===== src/rtl/pixel_frame_buffer.sv =====
// rtl/pixel_frame_buffer.sv - interleaved multi-channel pixel frame store with write/read/clear sequencing
//
// Ports:
//   clk, rst_n          clock (rising edge), asynchronous active-low reset
//   on_off              block enable; low aborts the current operation and returns to IDLE
//   start, rw, clear    command strobe sampled in IDLE; clear beats rw; rw=1 write, rw=0 read
//   pause               read stall request from downstream
//   in_valid, data_in   camera sample stream; in_ready high while writing
//   data_out, out_valid registered read stream; data_out is zero whenever out_valid is low
//   done                one-cycle pulse on normal completion of write, read or clear
//   busy                high in any state other than IDLE
//   addr                current sample address

module pixel_frame_buffer #(
    parameter int N  = 2,
    parameter int M  = 2,
    parameter int CH = 3,
    parameter int DW = 8,
    localparam int DEPTH = N * M * CH,
    localparam int AW    = (DEPTH > 1) ? $clog2(DEPTH) : 1
) (
    input  logic          clk,
    input  logic          rst_n,
    input  logic          on_off,
    input  logic          start,
    input  logic          rw,
    input  logic          clear,
    input  logic          pause,
    input  logic          in_valid,
    input  logic [DW-1:0] data_in,
    output logic          in_ready,
    output logic [DW-1:0] data_out,
    output logic          out_valid,
    output logic          done,
    output logic          busy,
    output logic [AW-1:0] addr
);

    localparam logic [AW-1:0] LAST_ADDR = AW'(DEPTH - 1);

    typedef enum logic [2:0] {
        S_IDLE,
        S_WRITE,
        S_READ,
        S_WAIT,
        S_CLEAR
    } state_t;

    state_t        state;
    logic [DW-1:0] mem [0:DEPTH-1];

    logic wr_beat;
    logic clr_beat;
    logic at_last;

    // Write and clear are the only memory writers and are mutually exclusive
    // by state, so a read issue never shares a cycle with a memory write.
    assign wr_beat  = on_off && (state == S_WRITE) && in_valid;
    assign clr_beat = on_off && (state == S_CLEAR);
    assign at_last  = (addr == LAST_ADDR);

    // Status flags are pure decodes of the state register.
    assign busy     = (state != S_IDLE);
    assign in_ready = (state == S_WRITE);

    // Storage array carries no reset so contents survive aborts and resets.
    always_ff @(posedge clk) begin
        if (wr_beat || clr_beat) begin
            mem[addr] <= clr_beat ? '0 : data_in;
        end
    end

    always_ff @(posedge clk or negedge rst_n) begin
        if (!rst_n) begin
            state     <= S_IDLE;
            addr      <= '0;
            data_out  <= '0;
            out_valid <= 1'b0;
            done      <= 1'b0;
        end else begin
            // Pulse-style outputs default low; only a read issue or a
            // completing operation raises them for exactly one cycle.
            done      <= 1'b0;
            out_valid <= 1'b0;
            data_out  <= '0;

            if (!on_off) begin
                state <= S_IDLE;
                addr  <= '0;
            end else begin
                case (state)
                    S_IDLE: begin
                        if (start) begin
                            addr <= '0;
                            if (clear) begin
                                state <= S_CLEAR;
                            end else if (rw) begin
                                state <= S_WRITE;
                            end else begin
                                state <= S_READ;
                            end
                        end
                    end

                    S_WRITE: begin
                        if (in_valid) begin
                            if (at_last) begin
                                state <= S_IDLE;
                                addr  <= '0;
                                done  <= 1'b1;
                            end else begin
                                addr <= addr + AW'(1);
                            end
                        end
                    end

                    S_READ: begin
                        if (pause) begin
                            state <= S_WAIT;
                        end else begin
                            data_out  <= mem[addr];
                            out_valid <= 1'b1;
                            // done lines up with the final word rather than
                            // trailing it, so the consumer sees both together.
                            if (at_last) begin
                                state <= S_IDLE;
                                addr  <= '0;
                                done  <= 1'b1;
                            end else begin
                                addr <= addr + AW'(1);
                            end
                        end
                    end

                    S_WAIT: begin
                        // addr is held here, so the resumed issue continues
                        // exactly where the stall interrupted it.
                        if (!pause) begin
                            state <= S_READ;
                        end
                    end

                    S_CLEAR: begin
                        if (at_last) begin
                            state <= S_IDLE;
                            addr  <= '0;
                            done  <= 1'b1;
                        end else begin
                            addr <= addr + AW'(1);
                        end
                    end

                    default: begin
                        state <= S_IDLE;
                        addr  <= '0;
                    end
                endcase
            end
        end
    end

endmodule


===== config.mk =====
export PLATFORM = ihp-sg13g2
export DESIGN_NAME = pixel_frame_buffer
export DESIGN_NICKNAME = d
export VERILOG_FILES = /design/src/rtl/pixel_frame_buffer.sv
export SDC_FILE = /design/constraint.sdc
export NUM_CORES = 1
export LEC_CHECK = 0
export BUFFER_PORTS_ARGS = -buffer_cell sg13g2_buf_2
export CORE_MARGIN = 35
export CORE_UTILIZATION = 54
export DETAILED_ROUTE_END_ITERATION = 10
export GPL_TIMING_DRIVEN = 1
export PLACE_DENSITY = 0.78
export SETUP_SLACK_MARGIN = 0.15
export SKIP_LAST_GASP = 1
export SLEW_MARGIN = 10
export SYNTH_ARGS = -nofsm -noshare
export SYNTH_HDL_FRONTEND = slang
export SYNTH_SLANG_ARGS = --single-unit

===== constraint.sdc =====
create_clock -name clk -period 1.2 [get_ports clk]
set_input_delay 0.06 -clock clk [delete_from_list [all_inputs] [get_ports clk]]
set_output_delay 0.06 -clock clk [all_outputs]
set_load 0.01 [all_outputs]

==> results of run 1 <==
==> per-stage QoR <==
step	util, %	hold WS (ns)
finish	72.2	0.129
global route	72.2	0.111
CTS	70.1	0.0164
detailed placement	61.8	0.277
global placement	61.8	0.275
floorplan	-	0.157
==> power by group through the flow <==
stage | clock network (mW) | registers (mW) | logic (mW)
after floorplan | 0 | 5.76 | 0.963
after global placement | 0 | 5.80 | 1.23
after detailed placement | 0 | 5.82 | 1.25
after CTS | 3.24 | 5.77 | 1.38
after global routing | 3.47 | 5.79 | 1.63
final | 3.25 | 5.77 | 1.52
==> registers in the layout, indices dropped and copies added (netlist names) <==
signal	flops
addr	4
data_out	8
done	1
mem	96
out_valid	1
state	3
==> path summary, 6_finish.rpt <==
path                                 from          end  slack (ns)  depth (start not counted)
worst max-delay path             state[0]    mem[9][1]        0.05                          6
max in group asynchronous           rst_n  data_out[4]        0.59                          3
worst min-delay path               on_off         done        0.13                          5
worst min register to register  mem[3][5]    mem[3][5]        0.32                          1
min in group asynchronous           rst_n      addr[1]        0.26                          2
worst max register to register   state[0]    mem[9][1]        0.05                          6
==> area by class of cell <==
class / instances / area [um^2]
inverters: 3 / 16.3
repair buffers: 139 / 1890
multi-input cells: 263 / 3980
flip-flops and latches: 113 / 5540
fillers: 704 / 5030
tie cells: 96 / 697
clock inverters: 15 / 81.6
clock buffers: 49 / 856
==> kinds of logic (layout without fill, tap and decap cells) <==
kind of cell | after synthesis | after routing | synth area share, %
mux | 138 | 138 | 26.4
compound gates | 49 | 49 | 5.29
other cells | 1 | 96 | 0.0718
xor+xnor | 1 | 1 | 0.144
flops | 113 | 113 | 54.7
simple gates | 75 | 75 | 7.02
buf+inv | 45 | 206 | 6.32
==> what timing repair did <==
| action | in CTS | in global routing |
|---|---|---|
| hold buffers | 14 | 1 |
| gates cloned | 0 | 0 |
| hold endpoints to repair | 18 | 4 |
| gates resized for setup | 41 | 41 |
| pin swaps | 18 | 28 |
| endpoints found under the setup margin | 107 | 116 |
| setup buffers | 14 | 14 |
==> cells in the final DEF, fill, tap and decap left out <==
cell | synthesis | final
a221oi_1 | 1 | 1
dlygate4sd3_1 | 0 | 15
nand3_1 | 10 | 10
buf_1 | 7 | 34
a21oi_1 | 12 | 8
nand3b_1 | 2 | 2
nor4_2 | 2 | 2
dfrbpq_2 | 0 | 5
tiehi | 1 | 96
nand2_1 | 13 | 13
buf_16 | 1 | 3
and2_1 | 8 | 1
dfrbpq_1 | 113 | 108
mux2_2 | 5 | 5
mux2_1 | 125 | 125
a21oi_2 | 1 | 5
nor2b_2 | 0 | 2
nand2b_1 | 11 | 11
and2_2 | 2 | 9
nand2b_2 | 1 | 1
xor2_1 | 1 | 1
nor3_1 | 1 | 1
a22oi_1 | 18 | 18
a21o_1 | 13 | 12
and4_1 | 1 | 1
nand4_1 | 5 | 5
inv_1 | 3 | 18
buf_4 | 16 | 46
buf_8 | 9 | 44
o21ai_1 | 4 | 4
mux4_1 | 8 | 8
buf_2 | 9 | 46
nor2_1 | 9 | 7
a21o_2 | 0 | 1
nor2b_1 | 5 | 3
and3_1 | 2 | 2
nor2_2 | 1 | 3
or2_2 | 2 | 2
==> tightest hold or removal path, stage by stage <==
cell	delay, ns
buf_2	0.07
nand2b_1	0.07
a21o_2	0.12
buf_1	0.10
a21oi_1	0.09
==> layer usage <==
metal	GRT usage (%)	vias up	routed length [um]
Metal1	-	2011	-
Metal2	15.0	1902	10900
Metal3	9.35	115	8220
Metal4	0.205	3	874
Metal5	0	-	32
==> reports/qor.yml, run 1 <==
cp.required_ns: 1.51
synth_flop_cell: "dfrbpq_1"
yosys_warnings: 1
avgViaCountPerCell: 5.95
detail_route.wirelength_um: 20000
finalWeightedCongestion: 0.485
setup_violations: 0
finClkSkew_ns: 0.0125
p_clk_share_pct: 30.8
fp.dieW_um: 207
vdd_drop_max_mv: 13.4
syn_inst: 422
diodes: 0
hold_viol_final: 0
slew_violations: 0
grt_setup_unrepaired: "yes"
clockBufferDepth: 3
period_minus_slack_ns: 1.15
cp_slowest_cell: "dfrbpq_2"
drv_cap: 0
hp-class: "input port to flip-flop"
fanout_violations: 1
arrival_ns: 1.46
area_growth_pct: 29.3
yosysMostFrequentCell: "mux2_1"
switching_share_pct: 19.2
synth_area_per_cell_um2: 24.0
placed_cell_area_um2: 11200
syn_area_um2: 10100
crit_fanout: 8
die_y_um: 207
violations: "fanout limit"
io_pins: 32
synth_seq_cells: 113
setup_tns_ns: 0
ys_top_cells_by_count: "125 x mux2_1, 113 x dfrbpq_1, 18 x a22oi_1"
ys_top_cells_by_area: "dfrbpq_1 55%, mux2_1 22%, mux4_1 3.0%"
grt_pass1_wl_um: 29000
relSlewSlack_pct: 89.0
ant_nets: 0
critPathLaunchType: "flip-flop"
p_comb_share_pct: 14.4
max_stage_delay_ns: 0.21
drc_errors: 0
overflow: 0
ys_types: 34
crit_buf_inv: 2
crit_family: "buffers and inverters"
rows: 35
die_area_um2: 42800
path_cells: "nand3b_1, a21oi_2, buf_2, nand3_1, buf_4, mux2_1"
cts_sinks: 113
power_density_nw_per_um2: 806
cts-root-buf: "buf_4"
status: "complete, but fails checks"
final_cell_area_um2: 13100
synth_top_area_cell: "dfrbpq_1"
intPower_mw: 8.51
ys_seq_area_share_pct: 54.7
p_sw_mw: 2.02
cts-htree-levels: 5
period_share_pct: 95.8
crit_type: "flip-flop to flip-flop"
p_leak_nw: 433
port_buffers: 31
grt_max_degree: 17
drive_gt1_share_pct: 25.7
grt_usage_pct: 5.98
power_frac_seq_pct: 54.8
vias: 4031
dp_cells: 571
fmax_ghz: 0.870
clkLatencyLatePin_ns: 0.43
nWellTaps: 0
preCtsSetupSlack_ns: 0.0457
drtIter0Drc: 309
cts_tree: "done"
p_total_mw: 10.5
core_um2: 18100
drtPass1Iterations: 4
finalNetCount: 681
grt_pass1_vias: 4225
routedWlPerCell_um: 29.5
worst_pin_slew_ns: 0.277
start_util_pct: 55.9
end_kind: "flip-flop"
antenna_found_initial: 0
setup_ws_ns: 0.0501
synth.top_cell.area_share_pct: 54.7
clk_pin_slew_ns: 0.04
final_cells: 678
dp_hpwl_um: 13300
cts_buffers: 49
(Power assumes the default switching activity.)
==> inputs of run 2 (changes only) <==
--- a/config.mk
+++ b/config.mk
@@ -8,9 +8,10 @@
 export BUFFER_PORTS_ARGS = -buffer_cell sg13g2_buf_2
 export CORE_MARGIN = 35
 export CORE_UTILIZATION = 54
+export CTS_CLUSTER_SIZE = 4
 export DETAILED_ROUTE_END_ITERATION = 10
 export GPL_TIMING_DRIVEN = 1
-export PLACE_DENSITY = 0.78
+export PLACE_DENSITY_LB_ADDON = 0.05
 export SETUP_SLACK_MARGIN = 0.15
 export SKIP_LAST_GASP = 1
 export SLEW_MARGIN = 10
==> constraint.sdc (replaced) <==
create_clock -name clk -period 1.2 [get_ports clk]
set_input_delay 0.12 -clock clk [delete_from_list [all_inputs] [get_ports clk]]
set_output_delay 0.12 -clock clk [all_outputs]
set_load 0.01 [all_outputs]
==> run 2 against run 1 <==
Against the previous run:
- the run still ends with fanout limit unresolved
- first-iteration DRC count down 45%
- clock skew down 0.0033 ns
- sequential cell count unchanged
- sequential power about the same
- wire length down 5.3%
- global-route usage down 0.070 points
- register-to-register slack worse by 0.03 ns
==> reports/qor.yml, run 2 (synthesis gave the netlist of run 1 again) <==
violations: "fanout limit"
p_leak_nw: 430
grt_pass1_wl_um: 28800
setup_ws_ns: 0.0176
ant_nets: 0
cp_slowest_cell: "and4_1"
area_growth_pct: 27.1
die_area_um2: 42800
period_minus_slack_ns: 1.18
cts-htree-levels: 5
hp-class: "input port to flip-flop"
worst_pin_slew_ns: 0.253
dp_hpwl_um: 13100
clkLatencyLatePin_ns: 0.43
end_kind: "flip-flop"
port_buffers: 31
switching_share_pct: 18.8
vias: 3843
hold_viol_final: 0
preCtsSetupSlack_ns: -0.0256
grt_pass1_vias: 4168
avgViaCountPerCell: 5.73
final_cell_mix: "125 x mux2_1, 107 x dfrbpq_1, 96 x tiehi"
critPathLaunchType: "flip-flop"
fmax_ghz: 0.846
drv_cap: 0
cts-root-buf: "buf_4"
diodes: 0
grt_max_degree: 17
r2r_slack_ns: 0.02
regMostFlops: "mem"
die_y_um: 207
start_util_pct: 55.9
antenna_found_initial: 0
clockBufferDepth: 3
io_pins: 32
overflow: 0
p_sw_mw: 1.96
drtIter0Drc: 169
status: "complete, but fails checks"
crit_type: "flip-flop to flip-flop"
max_stage_delay_ns: 0.21
detail_route.wirelength_um: 18900
grt_usage_pct: 5.91
crit_fanout: 8
p_total_mw: 10.5
dp_cells: 571
period_share_pct: 98.5
vdd_drop_max_mv: 9.36
nWellTaps: 0
grt_setup_unrepaired: "yes"
clk_pin_slew_ns: 0.04
largest_reg_flops: 96
largestRegisters: "mem: 96 flops, data_out: 8 flops, addr: 4 flops"
routedWlPerCell_um: 28.2
arrival_ns: 1.49
finalNetCount: 674
power_density_nw_per_um2: 813
fanout_violations: 1
final_common_cell: "mux2_1"
fp.dieW_um: 207
cts_buffers: 49
relSlewSlack_pct: 89.9
core_um2: 18100
finClkSkew_ns: 0.00921
final_cells: 671
cts_tree: "done"
finalWeightedCongestion: 0.494
cts_sinks: 113
cp.required_ns: 1.50
drtPass1Iterations: 4
drive_gt1_share_pct: 23.1
crit_buf_inv: 2
intPower_mw: 8.49
fillers: 780
setup_violations: 0
p_comb_share_pct: 14.3
crit_family: "simple AND/OR/NAND/NOR gates"
drc_errors: 0
p_clk_share_pct: 30.6
rows: 35
path_cells: "nand3b_1, buf_1, a21oi_2, and4_1, buf_8, mux2_1"
power_frac_seq_pct: 55.1
slew_violations: 0
[run 2: cell types whose count changed in the layout (fill, tap and decap cells not counted), sizes merged]
cell,previous run,this run
dlygate4sd3,15,7
buf,173,174
[run 2: power groups by stage]
stage                     registers, mW  logic, mW  clock network [mW]
after floorplan                    5.76      0.963                   0
after global placement             5.81       1.25                   0
after detailed placement           5.82       1.26                   0
after CTS                          5.76       1.36                3.23
after global routing               5.79       1.61                3.45
final                              5.76       1.49                3.20
[run 2: path summary, 6_finish.rpt]
path                       startpoint          end  cells after the start
setup reg to reg             state[2]    mem[2][0]                      6
hold / removal                 on_off      addr[1]                      4
setup / recovery             state[2]    mem[2][0]                      6
hold reg to reg             mem[4][1]    mem[4][1]                      1
max in group asynchronous       rst_n  data_out[1]                      3
min in group asynchronous       rst_n      addr[3]                      2
[run 2: what timing repair did]
action | in CTS | in global routing
pin swaps | 16 | 13
setup buffers | 12 | 17
endpoints found under the hold margin | 9 | 0
gates resized for setup | 28 | 24
hold buffers | 7 | 0
endpoints found under the setup margin | 111 | 112
[run 2: layout make-up]
type	count	area, um^2	share of cell area (%)
clock inverters	15	81.6	0.635
repair buffers	132	1700	13.2
inverters	3	16.3	0.127
clock buffers	49	856	6.66
multi-input cells	263	3950	30.8
tie cells	96	697	5.42
flip-flops and latches	113	5550	43.2
[run 2: stage by stage]
stage / hold WS (ns) / area, um^2 / TNS, ns / utilization, %
6_report: 0.0439 / 12900 / 0 / 71.0
5_1_grt: 0.0336 / 12900 / -2.72 / 71.0
4_1_cts: 0.00176 / 12500 / 0 / 69.1
3_5_place_dp: 0.309 / 11200 / -0.267 / 61.9
3_3_place_gp: 0.308 / 11200 / -0.102 / 61.9
2_1_floorplan: 0.217 / 10800 / 0 / -
[run 2: layer usage]
metal | up-vias | wire (um) | share of wire [%] | track usage [%]
Metal1 | 2002 | - | - | -
Metal2 | 1785 | 10200 | 54 | 14.3
Metal3 | 54 | 8400 | 44 | 9.77
Metal4 | 2 | 383 | 2.0 | 0
Metal5 | - | 2 | 0.011 | 0
[run 2: tightest hold or removal path, cell delays in order]
cell and delay, ns:
buf_2 0.06, buf_1 0.11, nand4_1 0.06, nand3_1 0.07
==> inputs of run 3 (changes only) <==
==> constraint.sdc (replaced) <==
create_clock -name clk -period 1 [get_ports clk]
set_input_delay 0.1 -clock clk [delete_from_list [all_inputs] [get_ports clk]]
set_output_delay 0.1 -clock clk [all_outputs]
set_load 0.01 [all_outputs]
==> run 3 against run 2 <==
Against the previous run:
- the run ends with fanout limit, setup timing unresolved
- cell count grew 2.4%
- wire length rose by 4.5%
- sequential cell count did not move
- clock skew up 0.00074 ns
- die area unchanged
- critical endpoint is now mem[1][4]
- largest cell class unchanged
==> reports/qor.yml, run 3 (synthesis gave the netlist of run 1 again) <==
worst_pin_slew_ns: 0.226
avgViaCountPerCell: 5.83
dp_cells: 593
drtPass1Iterations: 4
nWellTaps: 0
cts-root-buf: "buf_4"
period_share_pct: 119
grt_usage_pct: 6.08
grt_setup_unrepaired: "yes"
drtIter0Drc: 227
period_minus_slack_ns: 1.19
timing.rr.end: "mem[1][4]"
wl_metal3_um: 8340
fanout_violations: 1
finalWeightedCongestion: 0.495
io_pins: 32
hp-start: "data_in[3]"
arrival_ns: 1.49
area_growth_pct: 33.1
die_y_um: 207
final_cell_area_um2: 13500
slew_violations: 0
cp.required_ns: 1.30
placed_cell_area_um2: 11600
cts_sinks: 113
setup_ws_ns: -0.194
p_total_mw: 12.7
grt_max_degree: 17
crit_buf_inv: 2
largest_reg_flops: 96
clockBufferDepth: 3
intPower_mw: 10.3
regMostFlops: "mem"
drt-metal2-wl_um: 10600
hold_viol_final: 0
final_cells: 687
setup_violations: 110
ant_nets: 0
antenna_found_initial: 0
wl_metal4_um: 847
grt_pass1_wl_um: 29600
end_kind: "flip-flop"
routedWlPerCell_um: 28.8
largestRegisters: "mem: 96 flops, data_out: 8 flops, addr: 4 flops"
overflow: 0
drv_cap: 0
p_clk_share_pct: 30.4
fp.dieW_um: 207
crit_type: "flip-flop to flip-flop"
grt_pass1_vias: 4227
power_frac_seq_pct: 54.2
vias: 4002
start_util_pct: 55.9
diodes: 0
reg2reg_depth: 6
cts_buffers: 49
rows: 35
core_um2: 18100
p_sw_mw: 2.40
hp-class: "input port to flip-flop"
max_stage_delay_ns: 0.20
p_leak_nw: 417
cp_slowest_cell: "a21o_2"
worstHoldEndpoint: "mem[3][3]"
dp_hpwl_um: 13300
switching_share_pct: 18.9
final_cell_mix: "125 x mux2_1, 107 x dfrbpq_1, 96 x tiehi"
final_common_cell: "mux2_1"
crit_fanout: 8
path_cells: "buf_1, nand2b_2, a21o_2, nor4_2, buf_8, mux2_2"
vdd_drop_max_mv: 10.9
critPathLaunchType: "flip-flop"
die_area_um2: 42800
finClkSkew_ns: 0.00995
fmax_ghz: 0.837
hold_depth: 3
power_density_nw_per_um2: 946
cts_tree: "done"
drc_errors: 0
p_comb_share_pct: 15.4
rr_startpoint: "state[0]"
finalNetCount: 690
clk_pin_slew_ns: 0.04
detail_route.wirelength_um: 19800
status: "complete, but fails checks"
crit_family: "simple AND/OR/NAND/NOR gates"
multi_input_area_um2: 4030
setup_tns_ns: -15.94
cts-htree-levels: 5
drive_gt1_share_pct: 28.2
clkLatencyLatePin_ns: 0.42
port_buffers: 31
violations: "fanout limit, setup timing"
relSlewSlack_pct: 91.0
r2r_slack_ns: -0.19
seq_area_um2: 5550
fillers: 711
run 3: cell types whose count changed in the layout (fill, tap and decap cells not counted), moves of 4 or more:
cell     change
buf_8       +12
a21oi_1      -8
a21oi_2      +8
buf_1        -6
buf_16       +5
nor2_1       -4
nor2_2       +4
run 3: worst max-delay path by stage:
stage	cells past startpoint	slack, ns	start	to
final	6	-0.19	state[0]	mem[1][4]
after global routing	6	-0.24	state[0]	mem[3][3]
after CTS	6	-0.15	state[2]	mem[6][5]
after detailed placement	7	-0.22	state[0]	mem[11][3]
after global placement	7	-0.22	state[0]	mem[8][2]
after floorplan	7	-0.13	state[0]	mem[1][2]
run 3: final cells by class:
cell class / count / area share, %
Tie cell: 96 / 5.18
Clock buffer: 49 / 6.36
Timing Repair Buffer: 148 / 16.6
Clock inverter: 15 / 0.607
Sequential cell: 113 / 41.2
Inverter: 3 / 0.121
Multi-Input combinational cell: 263 / 30.0
run 3: layer usage:
metal / vias to the layer above / GRT usage [%] / share of wire (%)
Metal1: 2030 / - / -
Metal2: 1859 / 15.2 / 54
Metal3: 113 / 9.61 / 42
Metal4: 0 / 0.113 / 4.3
Metal5: - / 0 / 0
run 3: what timing repair did:
action	in CTS	in global routing
pin swaps	24	20
hold buffers	8	0
setup endpoints to repair	119	118
setup buffers	13	9
endpoints found under the hold margin	6	0
resized for setup	44	26
run 3: worst reg2reg max path, delay by kind of cell, from the launching register on:
kind	cells	stage delay (ns)
AND/OR/NAND/NOR	2	0.29
flip-flops	1	0.19
AO/OA/AOI/OAI	1	0.20
buffers and inverters	2	0.21
multiplexers	1	0.19
run 3: power groups by stage:
stage	Combinational, mW	Clock (mW)	Sequential [mW]
after floorplan	1.25	0	6.91
after detailed placement	1.57	0	6.98
after CTS	1.83	3.88	6.91
final	1.96	3.86	6.90
after global routing	2.09	4.13	6.93
after global placement	1.55	0	6.96
run 3: through the flow:
| step | setup slack (ns) | util [%] | hold slack, ns |
|---|---|---|---|
| final | -0.194 | 74.4 | 0.0292 |
| after global routing | -0.237 | 74.4 | 0.0128 |
| after CTS | -0.147 | 72.8 | 0.0143 |
| after detailed placement | -0.221 | 63.9 | 0.285 |
| after global placement | -0.219 | 63.9 | 0.281 |
| after floorplan | -0.131 | - | 0.197 |
